**config.mk**
```make
export PLATFORM = ihp-sg13g2
export DESIGN_NAME = jtag_dtm_dmi_ctrl
export DESIGN_NICKNAME = d
export VERILOG_FILES = /design/src/rtl/jtag_dtm_dmi_ctrl.sv
export SDC_FILE = /design/constraint.sdc
export NUM_CORES = 1
export LEC_CHECK = 0
export BUFFER_PORTS_ARGS = -buffer_cell sg13g2_buf_2
export CORE_UTILIZATION = 45
export DETAILED_ROUTE_END_ITERATION = 8
export PLACE_DENSITY = 0.66
export SLEW_MARGIN = 10
export SYNTH_ARGS = -nofsm -noshare
export SYNTH_HDL_FRONTEND = slang
export SYNTH_SLANG_ARGS = --single-unit
```
**constraint.sdc**
```tcl
create_clock -name Capture_clk -period 1.91 [get_ports Capture_clk]
set_input_delay 0.0955 -clock Capture_clk [delete_from_list [all_inputs] [get_ports Capture_clk]]
set_output_delay 0.0955 -clock Capture_clk [all_outputs]
set_load 0.01 [all_outputs]
```
**src/rtl/jtag_dtm_dmi_ctrl.sv**
```systemverilog
// jtag_dtm_dmi_ctrl
// DTM data registers (DTMCS and DMI access) with a valid/ready request and
// valid-only response handshake toward the Debug Module.
//
// Ports
//   Capture_clk            TCK; all state on posedge
//   TRST                   asynchronous active-low reset
//   Reset                  TAP in Test-Logic-Reset, synchronous clear
//   TDI                    serial data in (enters the selected register MSB)
//   Capture_DR/Shift_DR/Update_DR   TAP DR phase strobes
//   dtm_csr_sel            IR selects DTMCS
//   dmi_access_sel         IR selects DMI access
//   dtm_csr_shift_out      DTMCS shift register bit 0
//   dmi_access_shift_out   DMI shift register bit 0
//   dmi_req_*              request channel to the DM (op 1=READ, 2=WRITE)
//   dmi_rsp_*              response channel from the DM (op 0=ok, 2=failed, 3=busy)
//
// state    | meaning
// ST_IDLE  | no transaction outstanding, DMI updates may launch a request
// ST_REQ   | request presented, waiting for dmi_req_ready
// ST_WAIT  | request accepted, waiting for dmi_rsp_valid
module jtag_dtm_dmi_ctrl #(
    parameter int unsigned ABITS   = 7,
    parameter int unsigned DWIDTH  = 32,
    parameter logic [2:0]  IDLE    = 3'd1,
    parameter logic [3:0]  VERSION = 4'd1
) (
    input  logic              Capture_clk,
    input  logic              TRST,
    input  logic              Reset,
    input  logic              TDI,
    input  logic              Capture_DR,
    input  logic              Shift_DR,
    input  logic              Update_DR,
    input  logic              dtm_csr_sel,
    input  logic              dmi_access_sel,
    output logic              dtm_csr_shift_out,
    output logic              dmi_access_shift_out,
    output logic              dmi_req_valid,
    input  logic              dmi_req_ready,
    output logic [ABITS-1:0]  dmi_req_addr,
    output logic [DWIDTH-1:0] dmi_req_data,
    output logic [1:0]        dmi_req_op,
    input  logic              dmi_rsp_valid,
    input  logic [DWIDTH-1:0] dmi_rsp_data,
    input  logic [1:0]        dmi_rsp_op
);

    localparam int unsigned DMI_W   = ABITS + DWIDTH + 2;
    localparam logic [5:0]  ABITS_F = 6'(ABITS);
    localparam logic [1:0]  OP_READ  = 2'd1;
    localparam logic [1:0]  OP_WRITE = 2'd2;

    typedef enum logic [1:0] {
        ST_IDLE = 2'd0,
        ST_REQ  = 2'd1,
        ST_WAIT = 2'd2
    } state_t;

    state_t state_q, state_d;

    logic [31:0]       dtmcs_sr_q, dtmcs_sr_d;
    logic [DMI_W-1:0]  dmi_sr_q, dmi_sr_d;
    logic [1:0]        stat_q, stat_d;
    logic [DWIDTH-1:0] rsp_data_q, rsp_data_d;
    logic [ABITS-1:0]  last_addr_q, last_addr_d;
    logic [ABITS-1:0]  req_addr_q, req_addr_d;
    logic [DWIDTH-1:0] req_data_q, req_data_d;
    logic [1:0]        req_op_q, req_op_d;

    logic              dtm_upd, hardreset, dmireset;
    logic              dmi_cap, dmi_upd, launch, rsp_take, busy;
    logic [1:0]        cap_op;
    logic [ABITS-1:0]  upd_addr;
    logic [DWIDTH-1:0] upd_data;
    logic [1:0]        upd_op;

    // DTMCS update acts even alongside a capture: hardreset outranks it.
    assign dtm_upd   = Update_DR && dtm_csr_sel;
    assign hardreset = dtm_upd && dtmcs_sr_q[17];
    assign dmireset  = dtm_upd && dtmcs_sr_q[16] && !dtmcs_sr_q[17];

    assign dmi_cap  = Capture_DR && dmi_access_sel;
    assign dmi_upd  = Update_DR && dmi_access_sel && !Capture_DR && !Shift_DR;
    assign busy     = (state_q != ST_IDLE);
    assign cap_op   = busy ? 2'd3 : stat_q;

    assign upd_addr = dmi_sr_q[DMI_W-1 -: ABITS];
    assign upd_data = dmi_sr_q[DWIDTH+1:2];
    assign upd_op   = dmi_sr_q[1:0];

    assign launch   = dmi_upd && (stat_q == 2'd0) && !busy &&
                      ((upd_op == OP_READ) || (upd_op == OP_WRITE));
    assign rsp_take = (state_q == ST_WAIT) && dmi_rsp_valid;

    // FSM state register
    always_ff @(posedge Capture_clk or negedge TRST) begin
        if (!TRST) begin
            state_q <= ST_IDLE;
        end else if (Reset) begin
            state_q <= ST_IDLE;
        end else begin
            state_q <= state_d;
        end
    end

    // FSM next state
    always_comb begin
        state_d = state_q;
        case (state_q)
            ST_IDLE: if (launch)        state_d = ST_REQ;
            ST_REQ:  if (dmi_req_ready) state_d = ST_WAIT;
            ST_WAIT: if (dmi_rsp_valid) state_d = ST_IDLE;
            default:                    state_d = ST_IDLE;
        endcase
        if (hardreset) begin
            state_d = ST_IDLE;
        end
    end

    // FSM outputs
    always_comb begin
        dmi_req_valid = (state_q == ST_REQ);
    end

    // Datapath next state
    always_comb begin
        dtmcs_sr_d  = dtmcs_sr_q;
        dmi_sr_d    = dmi_sr_q;
        stat_d      = stat_q;
        rsp_data_d  = rsp_data_q;
        last_addr_d = last_addr_q;
        req_addr_d  = req_addr_q;
        req_data_d  = req_data_q;
        req_op_d    = req_op_q;

        if (Capture_DR && dtm_csr_sel) begin
            dtmcs_sr_d = {14'd0, 1'b0, 1'b0, 1'b0, IDLE, stat_q, ABITS_F, VERSION};
        end else if (Shift_DR && dtm_csr_sel) begin
            dtmcs_sr_d = {TDI, dtmcs_sr_q[31:1]};
        end

        if (dmi_cap) begin
            dmi_sr_d = {last_addr_q, rsp_data_q, cap_op};
        end else if (Shift_DR && dmi_access_sel) begin
            dmi_sr_d = {TDI, dmi_sr_q[DMI_W-1:1]};
        end

        // stat is sticky: each error source only writes while it is still clear
        if (dmireset) begin
            stat_d = 2'd0;
        end
        if (rsp_take && (stat_d == 2'd0)) begin
            case (dmi_rsp_op)
                2'd1, 2'd2: stat_d = 2'd2;
                2'd3:       stat_d = 2'd3;
                default:    stat_d = stat_d;
            endcase
        end
        if (dmi_cap && busy && (stat_d == 2'd0)) begin
            stat_d = 2'd3;
        end
        if (dmi_upd && (stat_q == 2'd0) && busy && (stat_d == 2'd0)) begin
            stat_d = 2'd3;
        end

        if (rsp_take && (req_op_q == OP_READ)) begin
            rsp_data_d = dmi_rsp_data;
        end

        if (launch) begin
            req_addr_d  = upd_addr;
            req_data_d  = upd_data;
            req_op_d    = upd_op;
            last_addr_d = upd_addr;
        end

        if (hardreset) begin
            stat_d     = 2'd0;
            rsp_data_d = '0;
        end
    end

    always_ff @(posedge Capture_clk or negedge TRST) begin
        if (!TRST) begin
            dtmcs_sr_q  <= '0;
            dmi_sr_q    <= '0;
            stat_q      <= '0;
            rsp_data_q  <= '0;
            last_addr_q <= '0;
            req_addr_q  <= '0;
            req_data_q  <= '0;
            req_op_q    <= '0;
        end else if (Reset) begin
            dtmcs_sr_q  <= '0;
            dmi_sr_q    <= '0;
            stat_q      <= '0;
            rsp_data_q  <= '0;
            last_addr_q <= '0;
            req_addr_q  <= '0;
            req_data_q  <= '0;
            req_op_q    <= '0;
        end else begin
            dtmcs_sr_q  <= dtmcs_sr_d;
            dmi_sr_q    <= dmi_sr_d;
            stat_q      <= stat_d;
            rsp_data_q  <= rsp_data_d;
            last_addr_q <= last_addr_d;
            req_addr_q  <= req_addr_d;
            req_data_q  <= req_data_d;
            req_op_q    <= req_op_d;
        end
    end

    assign dtm_csr_shift_out    = dtmcs_sr_q[0];
    assign dmi_access_shift_out = dmi_sr_q[0];
    assign dmi_req_addr         = req_addr_q;
    assign dmi_req_data         = req_data_q;
    assign dmi_req_op           = req_op_q;

endmodule
```
==> results.toml, run 1 <==
[worst_setup_path]
crit_path_end_kind = "register"
crit_path_start_kind = "register"
cp.arrival_ns = 1.77
worstSetupPathType = "reg2reg"
worst-path-max-fanout = 8
crit_required_ns = 2.15

[die]
rows = 42
initial_core_util = 0.464
tapCellCount = 0
io_pins = 89
fp.dieH_um = 198
core-area_um2 = 25800
dieArea_um2 = 39300
die_x_um = 198

[global_routing]
busiest_layer = "Metal2"
antenna_found_initial = 0
grtUsagemetal2 = 0.199
grt_max_degree = 17
grtUsagemetal3 = 0.113
overflow = 0
grt_pass1_vias = 5134
grt_pass1_wl_um = 34200
grt_use_total = 0.0755
use_metal4 = 0

[synthesis]
ys_top_cells_by_area = "dfrbpq_1 61%, a22oi_1 7.1%, mux2_1 6.2%, nand2_1 4.5%, inv_1 3.8%"
synth_area_per_cell_um2 = 19.3
yosys_warnings = 1
synth_comb_area_leader = "compound AO/OA/AOI/OAI gates"
ys_ff_latch = 150
syn_inst = 622
syn_nets = 667
yosysTopAreaCell = "dfrbpq_1"
netlist.area_leader.share = 0.613
synth_xor_area_frac = 0.00121
synthMuxAreaShare = 0.0621
yosysSeqAreaShare = 0.613
synth_compound_area_frac = 0.148
synthSimpleGateAreaFrac = 0.0914
synth_cell_types = 27
synth_area_um2 = 12000

[outcome]
status = "finished with violations"
violations = "max-fanout violations"

[drt]
route.detailed.wl_per_inst_um = 25.6
drt_iter0_drc = 261
dr.pass1.iters = 4
ant_nets = 0
vias_per_cell = 5.92
drc = 0
vias = 4986
drt-total-wl_um = 21500

[layout]
layout.nets = 879
drive_gt1_frac = 0.176
fin_util = 0.581
antenna_cells = 0
synthToLayoutAreaGrowth_pct = 25.1

[clock_network]
cts_max_path_buffers = 3
cts.clk_slew.worst_paths_ns = 0.03
htreeDepth = 5
clk_latency_ns = 0.37
numCtsBuffers = 49
cts_tree = "done"
clock_sinks = 150
postCtsSetupRepairBufs = 0
cts.root.buffer_cell = "buf_8"

[timing]
rsz0062_at_grt = "false"
worstMarginPinSlew_ns = 0.319
period_needed_ns = 1.52
finalSetupTns_ns = 0
finClkSkew_ns = 0.00392
drv_fanout = 1
slew_headroom = 0.873
slew_violations = 0
max_freq_ghz = 0.657
setup_viol = 0
hold_viol = 0
period_share = 0.797

[pwr]
p_leak_nw = 789
vdd_drop_max_v = 0.0162
power_density_nw_per_um2 = 538

[job]
max-cap-violations = 0

[worst_hold_path]
min-delay-path-class = "in2reg"

[placed_design]
gp_congestion = 0.501
dpl.hpwl_um = 16000
io_buffers = 88
path summary, 6_finish.rpt:
check,slack (ns),cells past startpoint,start,endpoint
min,0.06,5,dmi_rsp_op[0],stat_q[0]
max,0.39,7,dmi_sr_q[0],dmi_req_addr[5]
max in group asynchronous,0.85,5,TRST,dtmcs_sr_q[2]
min reg2reg,0.29,2,dtmcs_sr_q[6],dtmcs_sr_q[6]
max reg2reg,0.39,7,dmi_sr_q[0],dmi_req_addr[5]
min in group asynchronous,0.34,2,TRST,dmi_sr_q[29]
registers in the layout (all words and copies together), names as in the netlist:
register / cells
stat_q: 2
dmi_req_addr: 7
rsp_data_q: 32
dmi_sr_q: 41
dmi_req_data: 32
state_q: 2
dtmcs_sr_q: 32
dmi_req_op: 2
through the flow:
step	cell area (um2)	setup WS (ns)	instances	total power [mW]	hold slack [ns]
2_1_floorplan	12000	0.824	622	4.40	0.193
3_3_place_gp	12800	0.481	745	4.50	0.269
3_5_place_dp	12800	0.415	745	4.51	0.271
4_1_cts	15000	0.384	842	8.11	0.0388
5_1_grt	15000	0.274	842	8.29	0.0506
6_report	15000	0.388	842	8.07	0.0593
final cells by class:
type | count | area, um2
clock buffers | 49 | 1500
clock inverters | 10 | 54.4
fillers | 1308 | 10800
inverters | 83 | 452
multi-input cells | 344 | 3630
flip-flops and latches | 150 | 7350
repair buffers | 206 | 2020
cells in the mapped netlist:
cell type,n
buf_2,24
buf_4,6
buf_1,6
nand3b_1,1
inv_1,83
a221oi_1,1
nor2_2,1
a21oi_1,41
nand2_1,75
nand3_1,1
and3_1,1
xor2_1,1
buf_8,9
or2_1,1
dfrbpq_1,150
a22oi_1,79
nor3_1,2
mux2_1,41
a21oi_2,1
nor2b_1,2
nand2b_1,3
o21ai_1,12
a21o_1,32
nor2_1,11
nor4_1,2
and4_1,1
and2_1,35
layout by cell type, fill, tap and decap left out, drive strengths merged:
cell / Yosys / routed
a21o: 32 / 32
a21oi: 42 / 42
a221oi: 1 / 1
a22oi: 79 / 79
and2: 35 / 35
and3: 1 / 1
and4: 1 / 1
buf: 45 / 217
dfrbpq: 150 / 150
dlygate4sd3: 0 / 38
inv: 83 / 93
mux2: 41 / 41
nand2: 75 / 75
nand2b: 3 / 3
nand3: 1 / 1
nand3b: 1 / 1
nor2: 12 / 12
nor2b: 2 / 2
nor3: 2 / 2
nor4: 2 / 2
o21ai: 12 / 12
or2: 1 / 1
xor2: 1 / 1
routing by layer:
metal / up-vias / routed length [um] / share of wire
Metal4: 0 / 573 / 0.027
Metal5: - / 0 / 0
Metal2: 2228 / 11900 / 0.55
Metal1: 2648 / - / -
Metal3: 110 / 9060 / 0.42
critical path, stage by stage, from the launching register on:
cell	delay, ns
dfrbpq_1	0.22
xor2_1	0.14
and4_1	0.22
and3_1	0.25
buf_1	0.18
buf_1	0.21
a22oi_1	0.11
inv_1	0.06
where the power goes:
group | total [mW] | switching, mW | internal, mW
combinational | 0.248 | 0.136 | 0.113
sequential | 4.27 | 0.00453 | 4.27
clock | 3.55 | 1.06 | 2.50
total | 8.07 | 1.20 | 6.87
timing repair:
item / CTS / global route
endpoints found under the setup margin: 0 / 0
hold endpoints to repair: 45 / 0
gates resized for setup: 0 / 0
hold buffers: 38 / 0
logic make-up after synthesis:
family / Yosys count
mux: 41
flops: 150
xor+xnor: 1
simple gates: 136
buf+inv: 128
compound gates: 166
No activity file was read; power rests on OpenSTA's default activity.
==> inputs of run 2 (changes only) <==
--- a/config.mk
+++ b/config.mk
@@ -5,10 +5,11 @@
 export SDC_FILE = /design/constraint.sdc
 export NUM_CORES = 1
 export LEC_CHECK = 0
+export ABC_AREA = 1
 export BUFFER_PORTS_ARGS = -buffer_cell sg13g2_buf_2
 export CORE_UTILIZATION = 45
 export DETAILED_ROUTE_END_ITERATION = 8
-export PLACE_DENSITY = 0.66
+export PLACE_DENSITY = 0.69
 export SLEW_MARGIN = 10
 export SYNTH_ARGS = -nofsm -noshare
 export SYNTH_HDL_FRONTEND = slang
==> constraint.sdc (replaced) <==
create_clock -name Capture_clk -period 1.25 [get_ports Capture_clk]
set_input_delay 0.0625 -clock Capture_clk [delete_from_list [all_inputs] [get_ports Capture_clk]]
set_output_delay 0.0625 -clock Capture_clk [all_outputs]
set_load 0.01 [all_outputs]
==> results.toml, run 2 <==
[die]
dieArea_um2 = 39300
fp.dieH_um = 198
core-area_um2 = 25800
initial_core_util = 0.465
die_x_um = 198
io_pins = 89
rows = 42
tapCellCount = 0

[timing]
period_share = 0.922
period_needed_ns = 1.15
drv_fanout = 1
worstMarginPinSlew_ns = 0.233
rsz0062_at_grt = "false"
timing.hold.ws_ns = 0.0231
finClkSkew_ns = 0.00494
post-route-worst-setup-slack_ns = 0.0971
finalSetupTns_ns = 0
setup_viol = 0
max_freq_ghz = 0.867
hold_viol = 0
slew_headroom = 0.907
slew_violations = 0

[worst_setup_path]
worstRegToRegCells = 8
cp.arrival_ns = 1.39
worstSetupPathType = "reg2reg"
worst-path-max-fanout = 7
r2r-start = "stat_q[1]"
reg2reg_slack_ns = 0.1
crit_path_start_kind = "register"
crit_start = "stat_q[1]"
crit_path_end_kind = "register"
crit_required_ns = 1.49
r2r_end = "dmi_req_addr[3]"

[synthesis]
synth_area_per_cell_um2 = 16.2
ys_top_cells_by_area = "dfrbpq_1 61%, o21ai_1 12%, nand2_1 7.0%, a21oi_1 5.8%, inv_1 5.2%"
synth_top_flop_cell = "dfrbpq_1"
syn_inst = 740
yosysSeqAreaShare = 0.612
yosysTopAreaCell = "dfrbpq_1"
synth_area_um2 = 12000
yosys-top-cells-count = "157 x o21ai_1, 150 x dfrbpq_1, 116 x nand2_1, 114 x inv_1, 77 x a21oi_1"
syn_nets = 785
ys_ff_latch = 150
synth_cell_types = 19
yosys_warnings = 1
netlist.area_leader.share = 0.612
yosysMostFrequentCell = "o21ai_1"

[drt]
drt_iter0_drc = 253
dr.pass1.iters = 4
route.metal4.wl_um = 384
vias = 5338
vias_per_cell = 5.45
route.detailed.wl_per_inst_um = 22.9
ant_nets = 0
drt-total-wl_um = 22400
drc = 0
routed-wl-metal3_um = 10100
wl_metal2_um = 11900
top_layer = "Metal4"

[outcome]
status = "finished with violations"
violations = "max-fanout violations"

[layout]
top_register = "dmi_sr_q"
final_common_cell = "o21ai_1"
layout.nets = 1016
layout_common_cells = "157 x o21ai_1, 149 x dfrbpq_1, 124 x inv_1, 116 x nand2_1, 106 x buf_2"
synthToLayoutAreaGrowth_pct = 29.9
fillerInstances = 1315
drive_gt1_frac = 0.193
multi_input_area_um2 = 3660
final_cell_count_no_fill = 979
seqCellArea_um2 = 7350
largest_reg_flops = 41
antenna_cells = 0

[global_routing]
grt_pass1_wl_um = 35900
grt_use_total = 0.0788
overflow = 0
grt_pass1_vias = 5647
antenna_found_initial = 0
grt_max_degree = 17

[pwr]
power_density_nw_per_um2 = 805
p_leak_nw = 759
vdd_drop_max_v = 0.0153

[clock_network]
htreeDepth = 5
clock_sinks = 150
numCtsBuffers = 49
cts.root.buffer_cell = "buf_8"
cts.clk_slew.worst_paths_ns = 0.02
cts_tree = "done"
cts_max_path_buffers = 3
clk_latency_ns = 0.37

[placed_design]
place_ws_ns = 0.0179
gp_congestion = 0.513
dpl.hpwl_um = 16500
io_buffers = 88
dp.cells = 883

[job]
max-cap-violations = 0

[worst_hold_path]
worstHoldStart = "Reset"
min-delay-path-class = "in2reg"
holdPathEnd = "dtmcs_sr_q[1]"
hold-path-cell-count = 4
## run 2: timing repair
item | in CTS | in global routing
pin swaps | 0 | 2
resized for setup | 1 | 6
endpoints found under the hold margin | 36 | 0
setup buffers | 0 | 2
hold buffers | 35 | 0
setup endpoints to repair | 5 | 37
## run 2: worst max-delay path by stage
stage / endpoint / slack [ns] / depth (start not counted)
5_1_grt: dmi_req_data[4] / 0.003 / 8
6_report: dmi_req_addr[3] / 0.1 / 8
3_3_place_gp: rsp_data_q[0] / 0.02 / 6
2_1_floorplan: dmi_req_addr[0] / 0.30 / 7
3_5_place_dp: rsp_data_q[9] / 0.02 / 7
4_1_cts: dmi_req_data[28] / 0.05 / 8
## run 2: final cells by class
class / instances / area share
sequential: 150 / 0.471
multi-input combinational: 434 / 0.235
timing repair buffer: 222 / 0.154
clock buffer: 49 / 0.0965
inverter: 114 / 0.0398
clock inverter: 10 / 0.00349
## run 2: kinds of logic after synthesis
group	count (synthesis)	share of synthesized area
xor+xnor	1	0.00121
simple gates	199	0.126
buf+inv	156	0.0836
flops	150	0.612
compound gates	234	0.177
## run 2: power breakdown
| part | switching [mW] | internal [mW] | total (mW) |
|---|---|---|---|
| sequential | 0.0103 | 6.58 | 6.59 |
| clock | 1.65 | 3.81 | 5.46 |
| combinational | 0.288 | 0.208 | 0.496 |
## run 2: metrics by stage
step                      cell area, um2   util  power, mW
after floorplan                    12000      -       6.84
after global placement             13400  0.520       7.07
after detailed placement           13400  0.520       7.07
after CTS                          15600  0.602       12.6
after global routing               15600  0.604       12.9
final                              15600  0.604       12.5
## run 2: layer usage
metal,vias to the layer above,track usage
Metal1,2970,-
Metal2,2302,0.190
Metal3,66,0.130
Metal4,0,0.00169
Metal5,-,0
## run 2: critical path: stages (launching register included)
cell and delay, ns:
dfrbpq_2 0.20, nor2_2 0.08, nand4_1 0.09, buf_2 0.11, nor3_2 0.15, nand2_2 0.08, buf_4 0.11, buf_2 0.11
o21ai_1 0.09
==> inputs of run 3 (changes only) <==
--- a/config.mk
+++ b/config.mk
@@ -10,6 +10,7 @@
 export CORE_UTILIZATION = 45
 export DETAILED_ROUTE_END_ITERATION = 8
 export PLACE_DENSITY = 0.69
+export SETUP_SLACK_MARGIN = 0.15
 export SLEW_MARGIN = 10
 export SYNTH_ARGS = -nofsm -noshare
 export SYNTH_HDL_FRONTEND = slang
==> results.toml, run 3 (synthesized netlist as in run 2, its figures left out) <==
[pwr]
power_density_nw_per_um2 = 793
p_leak_nw = 751
vdd_drop_max_v = 0.0158
pwr-share-comb = 0.040
seqPwrFrac = 0.525
swShare = 0.155
p_sw_mw = 1.95
p_int_mw = 10.6
clkPwrFrac = 0.435

[global_routing]
antenna_found_initial = 0
grt_max_degree = 17
grt_use_total = 0.0793
grt_pass1_wl_um = 36100
grt_pass1_vias = 5672
overflow = 0

[worst_setup_path]
cp.buffers_inverters = 3
path_cells = "nor2_2 > nand4_1 > buf_2 > nor3_2 > nand2_2 > buf_4 > buf_4 > o21ai_1"
cp.depth = 8
crit_required_ns = 1.50
r2r-start = "stat_q[1]"
cp.arrival_ns = 1.33
critPathTopFamily = "simple AND/OR/NAND/NOR gates"
cp-endpoint = "dmi_req_data[28]"
worstRegToRegCells = 8
crit_path_end_kind = "register"
r2r_end = "dmi_req_data[28]"
crit_start = "stat_q[1]"
reg2reg_slack_ns = 0.17
worstSetupPathType = "reg2reg"
critPathSlowestCell = "dfrbpq_2"
worst-path-max-fanout = 8
crit_path_start_kind = "register"
crit_top_cell = "buf_4"
critical_path.max_stage_delay_ns = 0.18

[layout]
top_register = "dmi_sr_q"
largest_reg_flops = 41
final_common_cell = "o21ai_1"
design_area_um2 = 15800
layout_common_cells = "157 x o21ai_1, 149 x dfrbpq_1, 123 x inv_1, 116 x nand2_1, 104 x buf_2"
layout.nets = 1024
antenna_cells = 0
fillerInstances = 1292
drive_gt1_frac = 0.200
final_cell_count_no_fill = 987
synthToLayoutAreaGrowth_pct = 31.8

[drt]
drc = 0
routed-wl-metal3_um = 10100
route.metal4.wl_um = 373
drt-total-wl_um = 22700
dr.pass1.iters = 4
ant_nets = 0
vias_per_cell = 5.48
route.detailed.wl_per_inst_um = 23.0
wl_metal2_um = 12200
vias = 5405
drt_iter0_drc = 298

[clock_network]
cts_max_path_buffers = 3
htreeDepth = 5
clock_sinks = 150
cts.root.buffer_cell = "buf_8"
cts.clk_slew.worst_paths_ns = 0.03
cts_tree = "done"
clk_latency_ns = 0.38
numCtsBuffers = 49

[timing]
drv_fanout = 1
period_needed_ns = 1.08
max_freq_ghz = 0.923
hold_viol = 0
worstMarginPinSlew_ns = 0.232
rsz0062_at_grt = "true"
setup_viol = 0
finClkSkew_ns = 0.0130
slew_violations = 0
period_share = 0.867
finalSetupTns_ns = 0
slew_headroom = 0.908

[die]
dieArea_um2 = 39300
tapCellCount = 0
io_pins = 89
fp.dieH_um = 198
core-area_um2 = 25800
rows = 42
initial_core_util = 0.465
die_x_um = 198

[placed_design]
dp.cells = 883
dpl-instance-area_um2 = 13400
dpl.hpwl_um = 16500
gp_congestion = 0.513
io_buffers = 88

[outcome]
status = "finished with violations"
violations = "max-fanout violations"

[job]
max-cap-violations = 0

[worst_hold_path]
min-delay-path-class = "in2reg"
-- run 3: changes by cell type in the layout (fill, tap and decap cells not counted) --
cell	change
buf_1	+3
a21oi_1	-1
nor2_2	+1
buf_8	+3
buf_16	+3
inv_1	-1
a21oi_2	+1
buf_4	+1
inv_2	+1
nor2_1	-1
buf_2	-2
-- run 3: layout make-up --
class,instances,area [um2],share of cell area
Sequential cell,150,7350,0.464
Multi-Input combinational cell,434,3670,0.232
Timing Repair Buffer,230,2630,0.166
Clock buffer,49,1500,0.0950
Inverter,114,622,0.0393
Clock inverter,10,54.4,0.00344
-- run 3: worst register-to-register path, stage delays in order (launching register included) --
cell,delay [ns]
dfrbpq_2,0.18
nor2_2,0.06
nand4_1,0.09
buf_2,0.11
nor3_2,0.13
nand2_2,0.10
buf_4,0.11
buf_4,0.10
o21ai_1,0.09
-- run 3: power groups by stage --
stage / clock network (mW) / registers, mW / logic (mW)
after floorplan: 0 / 6.65 / 0.197
after global placement: 0 / 6.64 / 0.422
after detailed placement: 0 / 6.64 / 0.424
after CTS: 5.51 / 6.59 / 0.498
after global routing: 5.74 / 6.59 / 0.557
final: 5.47 / 6.59 / 0.499
-- run 3: timing repair --
item | 4_1_cts | 5_1_grt
endpoints found under the setup margin | 69 | 72
pin swaps | 5 | 11
setup buffers | 7 | 3
gates resized for setup | 12 | 14
hold endpoints to repair | 36 | 0
hold buffers | 35 | 0
-- run 3: how the worst min path moves through the flow --
stage,start,to,cells after the start
3_3_place_gp,dmi_rsp_data[16],rsp_data_q[16],3
6_report,Reset,stat_q[1],4
3_5_place_dp,dmi_rsp_data[18],rsp_data_q[18],3
4_1_cts,Reset,dtmcs_sr_q[1],4
5_1_grt,TRST,rsp_data_q[13],2
2_1_floorplan,TRST,dmi_req_addr[0],0
-- run 3: metrics by stage --
stage,power (mW),worst slack [ns],utilization,hold WS (ns)
3_3_place_gp,7.07,0.0162,0.520,0.227
6_report,12.6,0.167,0.613,0.0245
5_1_grt,12.9,0.104,0.613,0.0327
2_1_floorplan,6.84,0.303,-,0.160
4_1_cts,12.6,0.150,0.607,0.00426
3_5_place_dp,7.07,0.0179,0.520,0.227
-- run 3: layer usage --
metal,share of wire,GRT usage,vias up
Metal5,0,0,-
Metal4,0.016,0.00180,0
Metal3,0.45,0.130,61
Metal2,0.54,0.192,2354
Metal1,-,-,2990
